<file path="src/rtl/clock_rate_meter_defs.sv">
// Shared state encoding and legal-range constants for clock_rate_meter and its synchronizer.
package clock_rate_meter_defs;

  typedef enum logic {
    IDLE    = 1'b0,
    MEASURE = 1'b1
  } meter_state_t;

  localparam int unsigned MIN_TIMEOUT_CYCLES = 32'd2;
  localparam int unsigned MIN_SYNC_STAGES    = 32'd2;

endpackage

</file>
<file path="src/rtl/edge_synchronizer.sv">
// Multi-flop synchronizer plus history flop for a slow asynchronous input;
// emits a one-cycle pulse on each synchronized rising edge.
module edge_synchronizer
  import clock_rate_meter_defs::*;
#(
  parameter int unsigned SyncStages = 2
) (
  input  logic i_clk,
  input  logic i_rst_n,
  input  logic i_async,
  output logic o_rise
);

  if (SyncStages < MIN_SYNC_STAGES) begin : g_bad_sync_stages
    $error("edge_synchronizer: SyncStages must be at least %0d", MIN_SYNC_STAGES);
  end

  logic [SyncStages-1:0] r_sync;
  logic                  r_hist;

  // Shift the raw input through the synchronizer chain, then into the history flop.
  always_ff @(posedge i_clk or negedge i_rst_n) begin
    if (!i_rst_n) begin
      r_sync <= '0;
      r_hist <= 1'b0;
    end else begin
      r_sync <= {r_sync[SyncStages-2:0], i_async};
      r_hist <= r_sync[SyncStages-1];
    end
  end

  assign o_rise = r_sync[SyncStages-1] & ~r_hist;

endmodule

</file>
<file path="src/rtl/clock_rate_meter.sv">
// Measures the period of a slow asynchronous clock in local cycles, with stall and overrun flags.
// Optional period_min/period_max tracking is enabled by defining CLOCK_RATE_METER_MINMAX_EN.
module clock_rate_meter
  import clock_rate_meter_defs::*;
#(
  parameter int unsigned Width         = 32,
  parameter int unsigned TimeoutCycles = 32'h01FF_FFFF,
  parameter int unsigned SyncStages    = 2
) (
  input  logic             clock,
  input  logic             reset,
  input  logic             inclock,
  input  logic             clear,
  output logic [Width-1:0] period,
  output logic             period_valid,
  input  logic             period_ready,
  output logic             stalled,
  output logic             overrun
`ifdef CLOCK_RATE_METER_MINMAX_EN
  ,
  output logic [Width-1:0] period_min,
  output logic [Width-1:0] period_max
`endif
);

  if (TimeoutCycles < MIN_TIMEOUT_CYCLES) begin : g_bad_timeout_low
    $error("clock_rate_meter: TimeoutCycles must be at least %0d", MIN_TIMEOUT_CYCLES);
  end
  if ((64'(TimeoutCycles) >> Width) != 64'd0) begin : g_bad_timeout_high
    $error("clock_rate_meter: TimeoutCycles must fit in Width bits");
  end

  localparam logic [Width:0] TIMEOUT_CNT = (Width+1)'(TimeoutCycles);

  meter_state_t     r_state, w_state_nxt;
  logic [Width-1:0] r_cnt, w_cnt_nxt, w_cnt_sat;
  logic [Width:0]   w_cnt_inc;
  logic [Width-1:0] r_period;
  logic             r_valid, r_stalled, r_overrun;
  logic             w_rise, w_new_result, w_stall_set, w_load, w_drop;

  edge_synchronizer #(
    .SyncStages(SyncStages)
  ) u_edge_sync (
    .i_clk  (clock),
    .i_rst_n(reset),
    .i_async(inclock),
    .o_rise (w_rise)
  );

  assign w_cnt_inc = {1'b0, r_cnt} + {{Width{1'b0}}, 1'b1};
  assign w_cnt_sat = w_cnt_inc[Width] ? {Width{1'b1}} : w_cnt_inc[Width-1:0];

  // Measurement state and period counter.
  always_ff @(posedge clock or negedge reset) begin
    if (!reset) begin
      r_state <= IDLE;
      r_cnt   <= '0;
    end else begin
      r_state <= w_state_nxt;
      r_cnt   <= w_cnt_nxt;
    end
  end

  // An edge always takes precedence over a timeout landing in the same cycle.
  always_comb begin
    w_state_nxt  = r_state;
    w_cnt_nxt    = r_cnt;
    w_new_result = 1'b0;
    w_stall_set  = 1'b0;
    case (r_state)
      IDLE: begin
        if (w_rise) begin
          w_state_nxt = MEASURE;
          w_cnt_nxt   = '0;
        end else begin
          w_state_nxt = IDLE;
        end
      end
      MEASURE: begin
        if (w_rise) begin
          w_new_result = 1'b1;
          w_cnt_nxt    = '0;
        end else if (w_cnt_inc == TIMEOUT_CNT) begin
          w_stall_set = 1'b1;
          w_state_nxt = IDLE;
          w_cnt_nxt   = '0;
        end else begin
          w_cnt_nxt = w_cnt_sat;
        end
      end
      default: begin
        w_state_nxt = IDLE;
        w_cnt_nxt   = '0;
      end
    endcase
  end

  assign w_load = w_new_result & (~r_valid | period_ready);
  assign w_drop = w_new_result & r_valid & ~period_ready;

  // Single-entry result buffer plus sticky flags; a set event beats a same-cycle clear.
  always_ff @(posedge clock or negedge reset) begin
    if (!reset) begin
      r_period  <= '0;
      r_valid   <= 1'b0;
      r_stalled <= 1'b0;
      r_overrun <= 1'b0;
    end else begin
      if (w_load) begin
        r_period <= w_cnt_sat;
        r_valid  <= 1'b1;
      end else if (r_valid && period_ready) begin
        r_valid <= 1'b0;
      end
      r_stalled <= w_stall_set | (r_stalled & ~clear);
      r_overrun <= w_drop | (r_overrun & ~clear);
    end
  end

  assign period       = r_period;
  assign period_valid = r_valid;
  assign stalled      = r_stalled;
  assign overrun      = r_overrun;

`ifdef CLOCK_RATE_METER_MINMAX_EN
  logic [Width-1:0] r_min, r_max, w_min_base, w_max_base;

  assign w_min_base = clear ? {Width{1'b1}} : r_min;
  assign w_max_base = clear ? {Width{1'b0}} : r_max;

  // Extremes track every completed result, dropped ones included; clear restarts tracking.
  always_ff @(posedge clock or negedge reset) begin
    if (!reset) begin
      r_min <= {Width{1'b1}};
      r_max <= {Width{1'b0}};
    end else if (w_new_result) begin
      r_min <= (w_cnt_sat < w_min_base) ? w_cnt_sat : w_min_base;
      r_max <= (w_cnt_sat > w_max_base) ? w_cnt_sat : w_max_base;
    end else begin
      r_min <= w_min_base;
      r_max <= w_max_base;
    end
  end

  assign period_min = r_min;
  assign period_max = r_max;
`endif

endmodule

</file>
<file path="config.mk">
export PLATFORM = ihp-sg13g2
export DESIGN_NAME = clock_rate_meter
export DESIGN_NICKNAME = d
export VERILOG_FILES = /design/src/rtl/clock_rate_meter_defs.sv /design/src/rtl/edge_synchronizer.sv /design/src/rtl/clock_rate_meter.sv
export SDC_FILE = /design/constraint.sdc
export NUM_CORES = 1
export LEC_CHECK = 0
export BUFFER_PORTS_ARGS = -buffer_cell sg13g2_buf_2
export CORE_MARGIN = 35
export CORE_UTILIZATION = 64
export CTS_CLUSTER_SIZE = 7
export DETAILED_ROUTE_END_ITERATION = 7
export PLACE_DENSITY = 0.84
export SYNTH_ARGS = -nofsm -noshare
export SYNTH_HDL_FRONTEND = slang
export SYNTH_HIERARCHICAL = 1
export SYNTH_SLANG_ARGS = --single-unit
</file>
<file path="constraint.sdc">
create_clock -name clock -period 4.4 [get_ports clock]
set_clock_uncertainty 0.1 [all_clocks]
set_input_delay 0.66 -clock clock [delete_from_list [all_inputs] [get_ports clock]]
set_output_delay 0.66 -clock clock [all_outputs]
set_load 0.01 [all_outputs]
</file>
### Yosys cells after proc, flatten, opt, wreduce, memory -nomap -nowiden

Index checks and enable logic that the tools add are counted.

* multiplexer cells: 15
* eq/ne operators: 2
* reductions and logical operators: 2
* bitwise operators: 14
* $add $sub $neg: 1

Operators by type and width (number)
* $mux W32: 4
* $pmux W32 S2: 1
* $add A32 B1 Y33 const B: 1
* $eq A33 B25 Y1 const B: 1
* $mux W1: 9
* $and A1 B1 Y1: 6
* $not A1 Y1: 5
* $or A1 B1 Y1: 3
* $ne A2 B1 Y1 const B: 1
* $pmux W1 S2: 1
* $reduce_bool A2 Y1: 1
* $logic_and A1 B1 Y1: 1

* output and inout bits: 35
* logic and storage cells: 42
* flip-flop bits (word level): 71
* input port bits: 5

### Longest topological paths before layout

Gate-level depths: netlist (run 1).

* word-level depth: 7
* depth in mapped cells: 11
* gate-level depth less buffers: 6

### By module

The synthesis (run 1) kept the hierarchy.

By module, submodules not included
* clock_rate_meter: cells each 407, sequential area each 3331.2 um^2, times used 1, area an instance 6917.7 um^2
* edge_synchronizer: cells each 4, sequential area each 147.0 um^2, times used 1, area an instance 159.7 um^2

### Least setup slack after synthesis (run 1)

OpenSTA, ideal clock, no wires.

* path type: register to register
* start point: reg r_cnt[5]
* end point: reg r_cnt[14]
* required time: 4164 ps
* cell stages (with the launch flop): 11
* arrival: 1346 ps
* period minus slack after synthesis: 1582 ps
* path slack: 2818 ps
* library setup time: 136 ps
* path buffers: 4
* cell sequence: dfrbpq_1 > nand4_1 > buf_2 > or4_1 > buf_4 > o21ai_1 > a221oi_1 > and3_1 > buf_8 > buf_16 > nor4_2

* longest elaborated chain between the ends: 5
* elaborated cells between the ends (all ways): 6
* classes of those cells: add/sub (1); eq/ne (1); mux (4)

Ends and longest elaborated chain
* from (decl): RTL line clock_rate_meter.sv:36 `logic [Width-1:0] r_cnt, w_cnt_nxt, w_cnt_sat;`
* from (signal assigned): RTL line clock_rate_meter.sv:61 `r_cnt <= w_cnt_nxt;`
* $add A32 B1 Y33 *: RTL line clock_rate_meter.sv:51 `assign w_cnt_inc = {1'b0, r_cnt} + {{Width{1'b0}}, 1'b1};`
* $eq A33 B25 Y1 or $mux W32 (tied branches): RTL line clock_rate_meter.sv:84, clock_rate_meter.sv:52
* $mux W32 *: RTL line clock_rate_meter.sv:84 `end else if (w_cnt_inc == TIMEOUT_CNT) begin`
* $mux W32 *: RTL line clock_rate_meter.sv:81 `if (w_rise) begin`
* $pmux W32 S2 *: RTL line clock_rate_meter.sv:71 `case (r_state)`

Mark *: on every way between the ends. The rest lies on a longest branch, timed or not.
A chain may end at the register's enable or synchronous reset.

### Worst setup path after layout (run 1)

* start point: reg r_cnt[5]
* end point: reg r_cnt[17]

The elaborated chain is that of the path after synthesis.

==> results of run 1 <==
power by group:
part / total [W] / switching, W / internal [W]
Combinational: 0.000109 / 0.0000609 / 0.0000476
Sequential: 0.000953 / 0.0000213 / 0.000931
Clock: 0.000454 / 0.000175 / 0.000280
Total: 0.00152 / 0.000257 / 0.00126
per-layer routing:
metal	share of wire	routed length, um	GRT usage	vias up
Metal5	0.0015	20	0	-
Metal4	0.047	646	0.000708	2
Metal3	0.44	6120	0.0947	117
Metal2	0.51	6990	0.154	1592
Metal1	-	-	-	1662
through the flow:
step / instance area (um^2) / power (W)
4_1_cts: 7820 / 0.00153
6_report: 7820 / 0.00152
2_1_floorplan: 7080 / 0.00101
3_3_place_gp: 7380 / 0.00107
5_1_grt: 7820 / 0.00157
3_5_place_dp: 7380 / 0.00107
Yosys cell counts (all sizes together) (13+ instances only):
library cell	instances
a22oi	16
dfrbpq	71
a21oi	34
nand3	18
and4	17
inv	25
xnor2	15
a21o	15
buf	31
and2	17
nor2	24
nand2	20
nor3	19
nand4	13
o21ai	16
nor4	19
layout make-up:
cell class / count / area (um^2) / area share
flip-flops and latches: 71 / 3480 / 0.445
multi-input cells: 284 / 3120 / 0.399
repair buffers: 79 / 644 / 0.0823
clock buffers: 17 / 392 / 0.0501
inverters: 25 / 136 / 0.0174
clock inverters: 9 / 49.0 / 0.00626
worst max-delay path, delay by kind of cell, from the launching register on:
kind                   cells  cell delay [ns]
buffers and inverters      2             0.45
AOI/OAI and AO/OA          1             0.17
and+or+nand+nor            5             1.48
DFF                        1             0.25
worst paths after layout:
path	to	from	slack (ns)
max	r_cnt[17]	r_cnt[5]	1.82
min	u_edge_sync/r_sync[1]	u_edge_sync/r_sync[0]	0.10
max reg2reg	r_cnt[17]	r_cnt[5]	1.82
min reg2reg	u_edge_sync/r_sync[1]	u_edge_sync/r_sync[0]	0.10
max in group asynchronous	r_cnt[24]	reset	2.75
min in group asynchronous	overrun	reset	0.47
logic make-up after synthesis:
kind of cell,Yosys count,share of synthesized area
AND/OR/NAND/NOR,173,0.262
buffers and inverters,56,0.0672
multiplexers,5,0.0128
XOR/XNOR,22,0.0451
flip-flops,71,0.491
AO/OA/AOI/OAI,84,0.122
state kept, by name (all words and copies together), names as in the netlist:
name	flops
r_state	1
r_cnt	32
u_edge_sync/r_sync	2
u_edge_sync/r_hist	1
period_valid	1
overrun	1
stalled	1
period	32
==> out/qor_table.md, run 1 <==
| Item | Reported | Unit |
| --- | --- | --- |
| Iteration-0 DRC Markers | 238 | - |
| Total wire length after detailed routing | 13,800 | um |
| Fraction of synthesized cell area taken by the top area cell type | 0.491 | - |
| Power per unit of standard cell area | 194 | mW/mm^2 |
| Syn Inst Count | 411 | - |
| Result of the run | finished, violations left | - |
| GRT Util Overall | 0.0608 | - |
| Data required, critical path | 4.50 | ns |
| Final Setup Violations | 0 | - |
| Achievable frequency | 0.388 | GHz |
| Number of register bits inferred by synthesis | 71 | - |
| Cell Count, Final, Fillers Out | 485 | - |
| Number of H-tree levels | 4 | - |
| Setup TNS | 0 | ns |
| Net Count, Synth | 416 | - |
| Slew at the pin closest to its max-slew limit | 0.501 | ns |
| Number of diodes | 0 | - |
| Path category of the worst min-delay check | flop to flop | - |
| Final worst hold slack | 0.100 | ns |
| Global route overflow | 0 | - |
| Overall die height | 175 | um |
| Initial antenna violation count | 0 | - |
| Routability cong. | 0.485 | - |
| Via density per instance | 6.95 | - |
| Tap cell count | 0 | - |
| Number of remaining DRC errors | 0 | - |
| Worst hold path cell count | 0 | - |
| Max-slew violations | 0 | - |
| Final HPWL from detailed placement | 10,500 | um |
| Final period demand of the worst path | 2.58 | ns |
| Largest net degree at the start of global routing | 17 | - |
| Crit Path Category | flop to flop | - |
| Most frequent cells in the layout | dfrbpq_1 (71), buf_1 (40), buf_2 (39) | - |
| Buffers on Ports | 39 | - |
| Critical path fanouts, max | 8 | - |
| Share of the core filled with cells in the final layout | 0.729 | - |
| Failing checks | fanout limit | - |
| Leakage power of the design | 228 | nW |
| Post-DRT Antenna Nets | 0 | - |
| Place WS | 1.85 | ns |
| Number of search-and-repair iterations in the first detailed-routing pass | 4 | - |
| Most common cell after layout, fill and taps aside | dfrbpq_1 | - |
| Floorplan core area | 0.0107 | mm^2 |
| Least setup slack across all paths after layout | 1.82 | ns |
| Biggest area contributors in the synthesized netlist | dfrbpq_1 (49%), a21oi_1 (4.4%), nor4_2 (3.7%), and4_1 (3.5%), xnor2_1 (3.1%) | - |
| Insertion delay of the later-clocked pin in the worst-skew pair | 0.33 | ns |
| Worst Path Arrival | 2.68 | ns |
| Max Root-Sink Buffers | 2 | - |
| Global-route wire length before repair | 21,800 | um |
| Peak supply drop | 1.94 | mV |
| Startpoint Class | flop | - |
| Inserted Clock Buffers | 17 | - |
| Area enclosed by the die boundary | 0.0307 | mm^2 |
| Biggest area consumer among synthesized cells | dfrbpq_1 | - |
| Wire length per cell after detailed routing | 28.4 | um |
| Worst-path cell chain | nand4_1 -> nor4_2 -> nand4_1 -> o21ai_1 -> and3_1 -> buf_1 -> buf_1 -> nor4_2 | - |
| Via count of the first global-routing pass | 3,395 | - |
| Netlist area before placement | 0.00708 | mm^2 |
| Number of max-fanout violations in the final report | 1 | - |
| Ports | 40 | - |
| Type of element capturing the critical path | flop | - |
| Number of buffers added for setup after CTS | 0 | - |
| Final #Nets | 483 | - |
| Reported max-cap violation count | 0 | - |
| TritonCTS clock tree | built | - |
| Count of cells resized by post-cts repair | 0 | - |
| Cell depth of the worst flop-to-flop path | 8 | - |
| Number of unique standard cell types used by synthesis | 32 | - |
| Setup repair after global routing missed its margin | no | - |
| Fraction of final layout cells sized beyond drive strength 1 | 0.151 | - |
| Horizontal extent of the die | 175 | um |
| DR vias | 3,373 | - |
| Number of clock sinks | 71 | - |
| Initial Utilization | 0.660 | - |
| Hold buffer count at cts | 0 | - |
| Root Driver | buf_4 | - |
| Synthesized area divided by synthesized cell count | 17.2 | um^2 |
| Number of failing hold endpoints at the final stage | 0 | - |
| Number of synthesis warnings | 4 | - |
| Worst max-slew margin expressed relative to the limit | 0.800 | - |
| Clk pin slew, worst setup/hold paths | 0.03 | ns |
| Layout Area Growth over Synthesis | 10.5 | % |
| Filler Cell Count | 464 | - |
| Ys flop type | dfrbpq_1 | - |
| Total placed cells including tap cells | 459 | - |
| Final clock period utilization by the worst path | 0.586 | - |
| CP max-delay cell | nand4_1 | - |
| Sequential share of the synthesized area | 0.491 | - |
| Delay of the slowest cell on the worst path | 0.41 | ns |
| Standard-cell rows | 27 | - |
(Power assumes the default switching activity.)
==> inputs of run 2 (changes only) <==
- CORE_UTILIZATION: 64 -> 59
- PLACE_DENSITY: 0.84 -> 0.78
- clock period: 4.4 -> 2.6 ns (I/O delays scaled with it)
==> run 2 against run 1 <==
  * Largest cell class unchanged
  * Cell area increased by 0.42%
  * Non-clock buffer count increased by 3
  * The run still ends with fanout limit unresolved
  * Worst setup slack got worse by 1.4 ns
  * Highest routed layer unchanged
  * Fmax increased by 17%
==> out/qor_table.md, run 2 (synthesis gave the netlist of run 1 again) <==
| Item | Reported | Unit | vs previous |
| --- | --- | --- | --- |
| Final Setup Violations | 0 | - | unchanged |
| Peak supply drop | 3.23 | mV | +66% |
| Worst reg2reg setup slack | 0.40 | ns | -1.42 ns |
| Routability cong. | 0.506 | - | +4.4% |
| Number of H-tree levels | 4 | - | unchanged |
| Number of remaining DRC errors | 0 | - | unchanged |
| Fraction of final layout cells sized beyond drive strength 1 | 0.152 | - | +0.00112 |
| Most frequent cells in the layout | dfrbpq_1 (71), buf_1 (41), buf_2 (40) | - |  |
| Buffers on Ports | 39 | - | unchanged |
| Critical path fanouts, max | 8 | - | unchanged |
| Final #Nets | 486 | - | +0.62% |
| Initial Utilization | 0.611 | - | -0.0487 |
| Number of max-fanout violations in the final report | 1 | - | unchanged |
| Share of the core filled with cells in the final layout | 0.678 | - | -0.0510 |
| Floorplan core area | 0.0116 | mm^2 | +8.0% |
| Final HPWL from detailed placement | 10,600 | um | +0.92% |
| Via density per instance | 6.92 | - | -0.44% |
| Insertion delay of the later-clocked pin in the worst-skew pair | 0.34 | ns | about the same |
| Power per unit of standard cell area | 327 | mW/mm^2 | +69% |
| Via count of the first global-routing pass | 3,418 | - | +0.68% |
| Startpoint Class | flop | - |  |
| Tap cell count | 0 | - | unchanged |
| Total wire length after detailed routing | 14,000 | um | +1.4% |
| Place WS | 0.478 | ns | -1.37 ns |
| TritonCTS clock tree | built | - |  |
| Clk pin slew, worst setup/hold paths | 0.03 | ns | about the same |
| Global-route wire length before repair | 22,300 | um | +2.0% |
| Max-slew violations | 0 | - | unchanged |
| Global route overflow | 0 | - | unchanged |
| Iteration-0 DRC Markers | 200 | - | -16% |
| Number of search-and-repair iterations in the first detailed-routing pass | 4 | - | unchanged |
| Number of failing hold endpoints at the final stage | 0 | - | unchanged |
| Number of diodes | 0 | - | unchanged |
| Filler Cell Count | 552 | - | +19% |
| Setup TNS | 0 | ns | unchanged |
| Layout Area Growth over Synthesis | 11.0 | % |  |
| Worst Path Arrival | 2.31 | ns | -0.37 ns |
| Failing checks | fanout limit | - |  |
| Horizontal extent of the die | 180 | um | +2.5% |
| Standard-cell rows | 28 | - | +3.7% |
| Delay of the slowest cell on the worst path | 0.38 | ns | -0.03 ns |
| Area enclosed by the die boundary | 0.0322 | mm^2 | +5.0% |
| Result of the run | finished, violations left | - |  |
| Initial antenna violation count | 0 | - | unchanged |
| Final clock period utilization by the worst path | 0.845 | - | +0.258 |
| Final worst hold slack | 0.0950 | ns | -0.00550 ns |
| Most common cell after layout, fill and taps aside | dfrbpq_1 | - |  |
| Type of element capturing the critical path | flop | - |  |
| Data required, critical path | 2.71 | ns | -1.79 ns |
| Overall die height | 180 | um | +2.5% |
| Reported max-cap violation count | 0 | - | unchanged |
| Largest net degree at the start of global routing | 17 | - | unchanged |
| Leakage power of the design | 276 | nW | +21% |
| DR vias | 3,379 | - | +0.18% |
| Final period demand of the worst path | 2.20 | ns | -0.384 ns |
| Slew at the pin closest to its max-slew limit | 0.491 | ns | -0.00976 ns |
| Count of cells resized by post-cts repair | 0 | - | unchanged |
| Achievable frequency | 0.455 | GHz | +17% |
| Number of buffers added for setup after CTS | 0 | - | unchanged |
| Worst-path cell chain | nand4_1 -> buf_1 -> nor4_2 -> nand4_1 -> o21ai_1 -> and3_1 -> buf_1 -> nor4_2 | - |  |
| Ports | 40 | - | unchanged |
| Post-DRT Antenna Nets | 0 | - | unchanged |
| Worst max-slew margin expressed relative to the limit | 0.804 | - | +0.00389 |
| Max Root-Sink Buffers | 2 | - | unchanged |
| Number of clock sinks | 71 | - | unchanged |
| Root Driver | buf_4 | - |  |
| Path category of the worst min-delay check | flop to flop | - |  |
| Inserted Clock Buffers | 17 | - | unchanged |
| Setup repair after global routing missed its margin | no | - |  |
| Crit Path Category | flop to flop | - |  |
| Wire length per cell after detailed routing | 28.6 | um | +0.80% |
| Least setup slack across all paths after layout | 0.404 | ns | -1.42 ns |
| CP max-delay cell | nand4_1 | - |  |
| GRT Util Overall | 0.0603 | - | -0.000533 |
## run 2: cell count changes in the layout (fill, tap and decap cells not counted), sizes merged
| cell | delta |
|---|---|
| dlygate4sd3 | +1 |
| buf | +2 |
## run 2: critical path, delay by kind of cell (launching register included)
kind | cells | cell delay, ns
compound gates | 1 | 0.17
flops | 1 | 0.25
buf+inv | 2 | 0.40
simple gates | 5 | 1.16
## run 2: final cells by class
| cell class | instances | area [um^2] | share of cell area |
|---|---|---|---|
| clock buffers | 17 | 392 | 0.0499 |
| flip-flops and latches | 71 | 3480 | 0.443 |
| inverters | 25 | 136 | 0.0173 |
| multi-input cells | 284 | 3120 | 0.398 |
| clock inverters | 9 | 49.0 | 0.00624 |
| repair buffers | 82 | 677 | 0.0861 |
## run 2: stage by stage
stage,power [W],instance area (um^2),cells
after global routing,0.00266,7860,488
after floorplan,0.00171,7080,411
final,0.00257,7860,488
after global placement,0.00181,7400,461
after detailed placement,0.00182,7400,461
after CTS,0.00259,7840,487
## run 2: final timing paths
check                                       from  cells past startpoint                    end
max in group asynchronous                  reset                      4              r_cnt[26]
hold / removal             u_edge_sync/r_sync[0]                      0  u_edge_sync/r_sync[1]
min in group asynchronous                  reset                      1              r_cnt[10]
setup reg to reg                        r_cnt[5]                      8              r_cnt[21]
setup / recovery                        r_cnt[5]                      8              r_cnt[21]
hold reg to reg            u_edge_sync/r_sync[0]                      0  u_edge_sync/r_sync[1]
## run 2: metal layers
layer | part of all wire | track usage | vias to the layer above | wire, um
Metal3 | 0.46 | 0.0970 | 101 | 6380
Metal1 | - | - | 1670 | -
Metal5 | 0.0010 | 0 | - | 14
Metal4 | 0.039 | 0.000139 | 2 | 548
Metal2 | 0.50 | 0.150 | 1606 | 7020
## run 2: timing repair
| action | CTS | global route |
|---|---|---|
| endpoints found under the hold margin | 0 | 1 |
| setup endpoints to repair | 0 | 0 |
| hold buffers | 0 | 1 |
## run 2: where the power goes
part           internal [W]  switching (W)
Combinational     0.0000817       0.000103
Clock              0.000474       0.000301
Sequential          0.00158      0.0000350
==> inputs of run 3 (changes only) <==
- ABC_AREA: not set -> 1
- clock period: 2.6 -> 2.1 ns (I/O delays scaled with it)
==> run 3 against run 2 <==
  * The flow finishes with violations (fanout limit, setup timing)
  * Total power is 22% higher
  * Sequential share of layout area shrank 2.4 points
  * Critical path depth up 8
  * Worst hold slack lost 0.029 ns
  * Combinational power rose by 9.7%
  * Global-route usage fell by 0.42 points
  * Via count fell by 4.3%
  * Worst setup slack got worse by 0.49 ns
  * Flip-flop and latch count unchanged
  * First-iteration DRC count fell by 7.5%
  * Count of clock-buffer cells in the layout increased by 6
==> out/qor_table.md, run 3 <==
| Item | Reported | Unit | vs previous |
| --- | --- | --- | --- |
| Initial antenna violation count | 0 | - | unchanged |
| Critical path fanouts, max | 8 | - | unchanged |
| Leakage power of the design | 220 | nW | -20% |
| Metal2 Resource Use GR | 0.140 | - | -0.00996 |
| Post-DRT Antenna Nets | 0 | - | unchanged |
| Number of unique standard cell types used by synthesis | 26 | - | -19% |
| Max-slew violations | 0 | - | unchanged |
| Worst Path Arrival | 2.31 | ns | about the same |
| Launch point of the critical path | r_cnt[1] | - |  |
| Worst max-slew margin expressed relative to the limit | 0.910 | - | +0.106 |
| Most common cell after layout, fill and taps aside | nand2_1 | - |  |
| Global route overflow | 0 | - | unchanged |
| Number of diodes | 0 | - | unchanged |
| Power per unit of standard cell area | 377 | mW/mm^2 | +15% |
| Root Driver | buf_4 | - |  |
| Wire length per cell after detailed routing | 24.6 | um | -14% |
| Largest net degree at the start of global routing | 17 | - | unchanged |
| Switching power summed over all nets | 0.000518 | W | +18% |
| Busiest grt layer | Metal2 | - |  |
| Buffers on Ports | 39 | - | unchanged |
| Power after layout | 0.00314 | W | +22% |
| Peak supply drop | 4.95 | mV | +53% |
| Clk pin slew, worst setup/hold paths | 0.03 | ns | about the same |
| Via density per instance | 6.01 | - | -13% |
| Slew at the pin closest to its max-slew limit | 0.226 | ns | -0.266 ns |
| Number of remaining DRC errors | 0 | - | unchanged |
| Number of max-fanout violations in the final report | 1 | - | unchanged |
| Initial Utilization | 0.615 | - | +0.00443 |
| Inserted Clock Buffers | 17 | - | unchanged |
| Ports | 40 | - | unchanged |
| Ys flop type | dfrbpq_1 | - |  |
| Beginning of the worst register-to-register path | r_cnt[1] | - |  |
| Most frequent cells in the layout | nand2_1 (81), dfrbpq_1 (67), buf_1 (66) | - |  |
| Standard-cell rows | 27 | - | -3.6% |
| Combinational group share of total power | 0.065 | - | -0.007 |
| Area enclosed by the die boundary | 0.0310 | mm^2 | -3.9% |
| Routability cong. | 0.484 | - | -4.4% |
| Instance area after placement | 0.00739 | mm^2 | -0.12% |
| List of most frequent post-synthesis cells | nand2_1 (109), dfrbpq_1 (71), nand3_1 (40) | - |  |
| Iteration-0 DRC Markers | 185 | - | -7.5% |
| Worst-path cell chain | nand2_2 -> nor2_2 -> nand4_1 -> nor3_2 -> nand4_1 -> nor3_2 -> nand3_1 -> nor3_2 -> nand3_1 -> nand2_2 -> nand2_2 -> nor2_2 -> nand2_2 -> buf_4 -> nand3_1 -> nand2_1 | - |  |
| Data required, critical path | 2.22 | ns | -0.49 ns |
| Least setup slack across all paths after layout | -0.0870 | ns | -0.491 ns |
| DR vias | 3,233 | - | -4.3% |
| Result of the run | finished, violations left | - |  |
| Final Setup Violations | 37 | - | +37 |
| Number of failing hold endpoints at the final stage | 0 | - | unchanged |
| TritonCTS clock tree | built | - |  |
| Overall die height | 176 | um | -1.9% |
| Layout Area Growth over Synthesis | 25.5 | % |  |
| Sequential share of the synthesized area | 0.524 | - | +0.0329 |
| Switching share of total power | 0.165 | - | -0.00586 |
| Number of synthesis warnings | 4 | - | unchanged |
| GR Layer Usage Metal3 | 0.0899 | - | -0.00708 |
| Synthesized area divided by synthesized cell count | 16.5 | um^2 | -4.2% |
| Tap cell count | 0 | - | unchanged |
| Biggest area consumer among synthesized cells | dfrbpq_1 | - |  |
| Total wire length after detailed routing | 13,200 | um | -5.2% |
| Startpoint Class | flop | - |  |
| Final HPWL from detailed placement | 9590 | um | -9.8% |
| Global-route wire length before repair | 19,900 | um | -11% |
| Type of element capturing the critical path | flop | - |  |
| Biggest area contributors in the synthesized netlist | dfrbpq_1 (52%), nand2_1 (12%), mux2_1 (8.8%), nand3_1 (5.5%), inv_1 (2.7%) | - |  |
| Floorplan core area | 0.0108 | mm^2 | -7.0% |
| Fraction of synthesized cell area taken by the top area cell type | 0.524 | - | +0.0329 |
| Fraction of power consumed by the clock network | 0.319 | - | +0.017 |
| GRT Util Overall | 0.0561 | - | -0.00417 |
| Reported max-cap violation count | 0 | - | unchanged |
| Fraction of final layout cells sized beyond drive strength 1 | 0.245 | - | +0.0937 |
| Number of search-and-repair iterations in the first detailed-routing pass | 4 | - | unchanged |
| Netlist area before placement | 0.00663 | mm^2 | -6.3% |
| Critical Path Most Common Cell | nand2_2 | - |  |
| Number of register bits inferred by synthesis | 71 | - | unchanged |
| Delay of the slowest cell on the worst path | 0.19 | ns | -0.19 ns |
| Cell internal power dissipation | 0.00262 | W | +23% |
| Achievable frequency | 0.457 | GHz | +0.42% |
| Final std cell area, no fill | 0.00833 | mm^2 | +6.0% |
| Syn Inst Count | 402 | - | -2.2% |
| Sequential share of power | 0.616 | - | -0.010 |
| Via count of the first global-routing pass | 3,148 | - | -7.9% |
| Insertion delay of the later-clocked pin in the worst-skew pair | 0.34 | ns | about the same |
| Horizontal extent of the die | 176 | um | -1.9% |
| CP max-delay cell | dfrbpq_2 | - |  |
| Final period demand of the worst path | 2.19 | ns | -0.00912 ns |
| Number of H-tree levels | 4 | - | unchanged |
| Final #Nets | 530 | - | +9.1% |
| Most repeated cell in the gate-level netlist after synthesis | nand2_1 | - |  |
| Max Root-Sink Buffers | 2 | - | unchanged |
| Final clock period utilization by the worst path | 1.04 | - | +0.197 |
| Setup repair after global routing missed its margin | yes | - |  |
| Failing checks | fanout limit, setup timing | - |  |
| Number of clock sinks | 71 | - | unchanged |
| Global-route Metal4 utilization | 0 | - | -0.000139 |
| Crit Path Category | flop to flop | - |  |
| Path category of the worst min-delay check | input port to async pin | - |  |
| Net Count, Synth | 407 | - | -2.2% |
-- run 3: cell count changes in the layout (fill, tap and decap cells not counted), moves of 10 or more --
cell	delta
nand2_1	+61
nand2_2	+35
mux2_1	+27
a21oi_1	-26
buf_1	+25
nand3_1	+22
and4_1	-17
a22oi_1	-16
and2_1	-16
a21o_1	-12
nor4_2	-12
nor2_1	-11
nor3_1	-11
and3_1	-10
-- run 3: cell type report --
class | count | area (um^2)
clock buffer | 23 | 435
clock inverter | 9 | 49.0
fill | 423 | 2450
inverter | 34 | 201
multi-input combinational | 284 | 2920
sequential | 71 | 3490
timing repair buffer | 117 | 1230
-- run 3: through the flow --
stage	hold WS, ns	utilization	std cells	setup TNS, ns	setup WS, ns
2_1_floorplan	0.0836	-	402	-2.39	-0.0769
3_3_place_gp	0.0857	0.686	494	0	0.00604
3_5_place_dp	0.0845	0.686	494	-0.427	-0.0414
4_1_cts	0.0521	0.738	530	-0.109	-0.0228
5_1_grt	0.0404	0.773	538	-8.87	-0.244
6_report	0.0657	0.773	538	-1.71	-0.0870
-- run 3: repair_timing --
item | in CTS | in global routing
pin swaps | 6 | 8
hold buffers | 1 | 0
setup buffers | 3 | 10
hold endpoints to repair | 1 | 0
gates resized for setup | 10 | 43
endpoints found under the setup margin | 22 | 59
-- run 3: power by group through the flow --
stage	sequential (W)	combinational [W]	clock, W
6_report	0.00193	0.000203	0.00100
4_1_cts	0.00193	0.000206	0.00102
5_1_grt	0.00194	0.000227	0.00108
2_1_floorplan	0.00196	0.0000916	0
3_3_place_gp	0.00195	0.000197	0
3_5_place_dp	0.00195	0.000202	0
-- run 3: worst paths after layout --
check / to / slack (ns) / cells after the start
setup reg to reg: r_cnt[13] / -0.09 / 16
setup / recovery: r_cnt[13] / -0.09 / 16
max in group asynchronous: r_cnt[1] / 1.23 / 4
min in group clock: overrun / 0.07 / 3
hold / removal: u_edge_sync/r_sync[0] / 0.07 / 1
hold reg to reg: u_edge_sync/r_sync[1] / 0.09 / 0
-- run 3: logic make-up after synthesis --
family | count (synthesis) | share of synthesized area
AOI/OAI and AO/OA | 28 | 0.0408
muxes | 32 | 0.0875
and+or+nand+nor | 213 | 0.268
xor gates and xnor gates | 11 | 0.0241
DFF | 71 | 0.524
buffers and inverters | 47 | 0.0553
-- run 3: routing by layer --
layer | wire, um | up-vias
Metal3 | 5660 | 125
Metal2 | 6860 | 1466
Metal4 | 729 | 0
Metal5 | 0 | -
Metal1 | - | 1642
-- run 3: critical path: cells and delay by family (launching register included) --
family,cells,cell delay [ns]
flops,1,0.19
simple gates,15,1.64
buf+inv,1,0.14
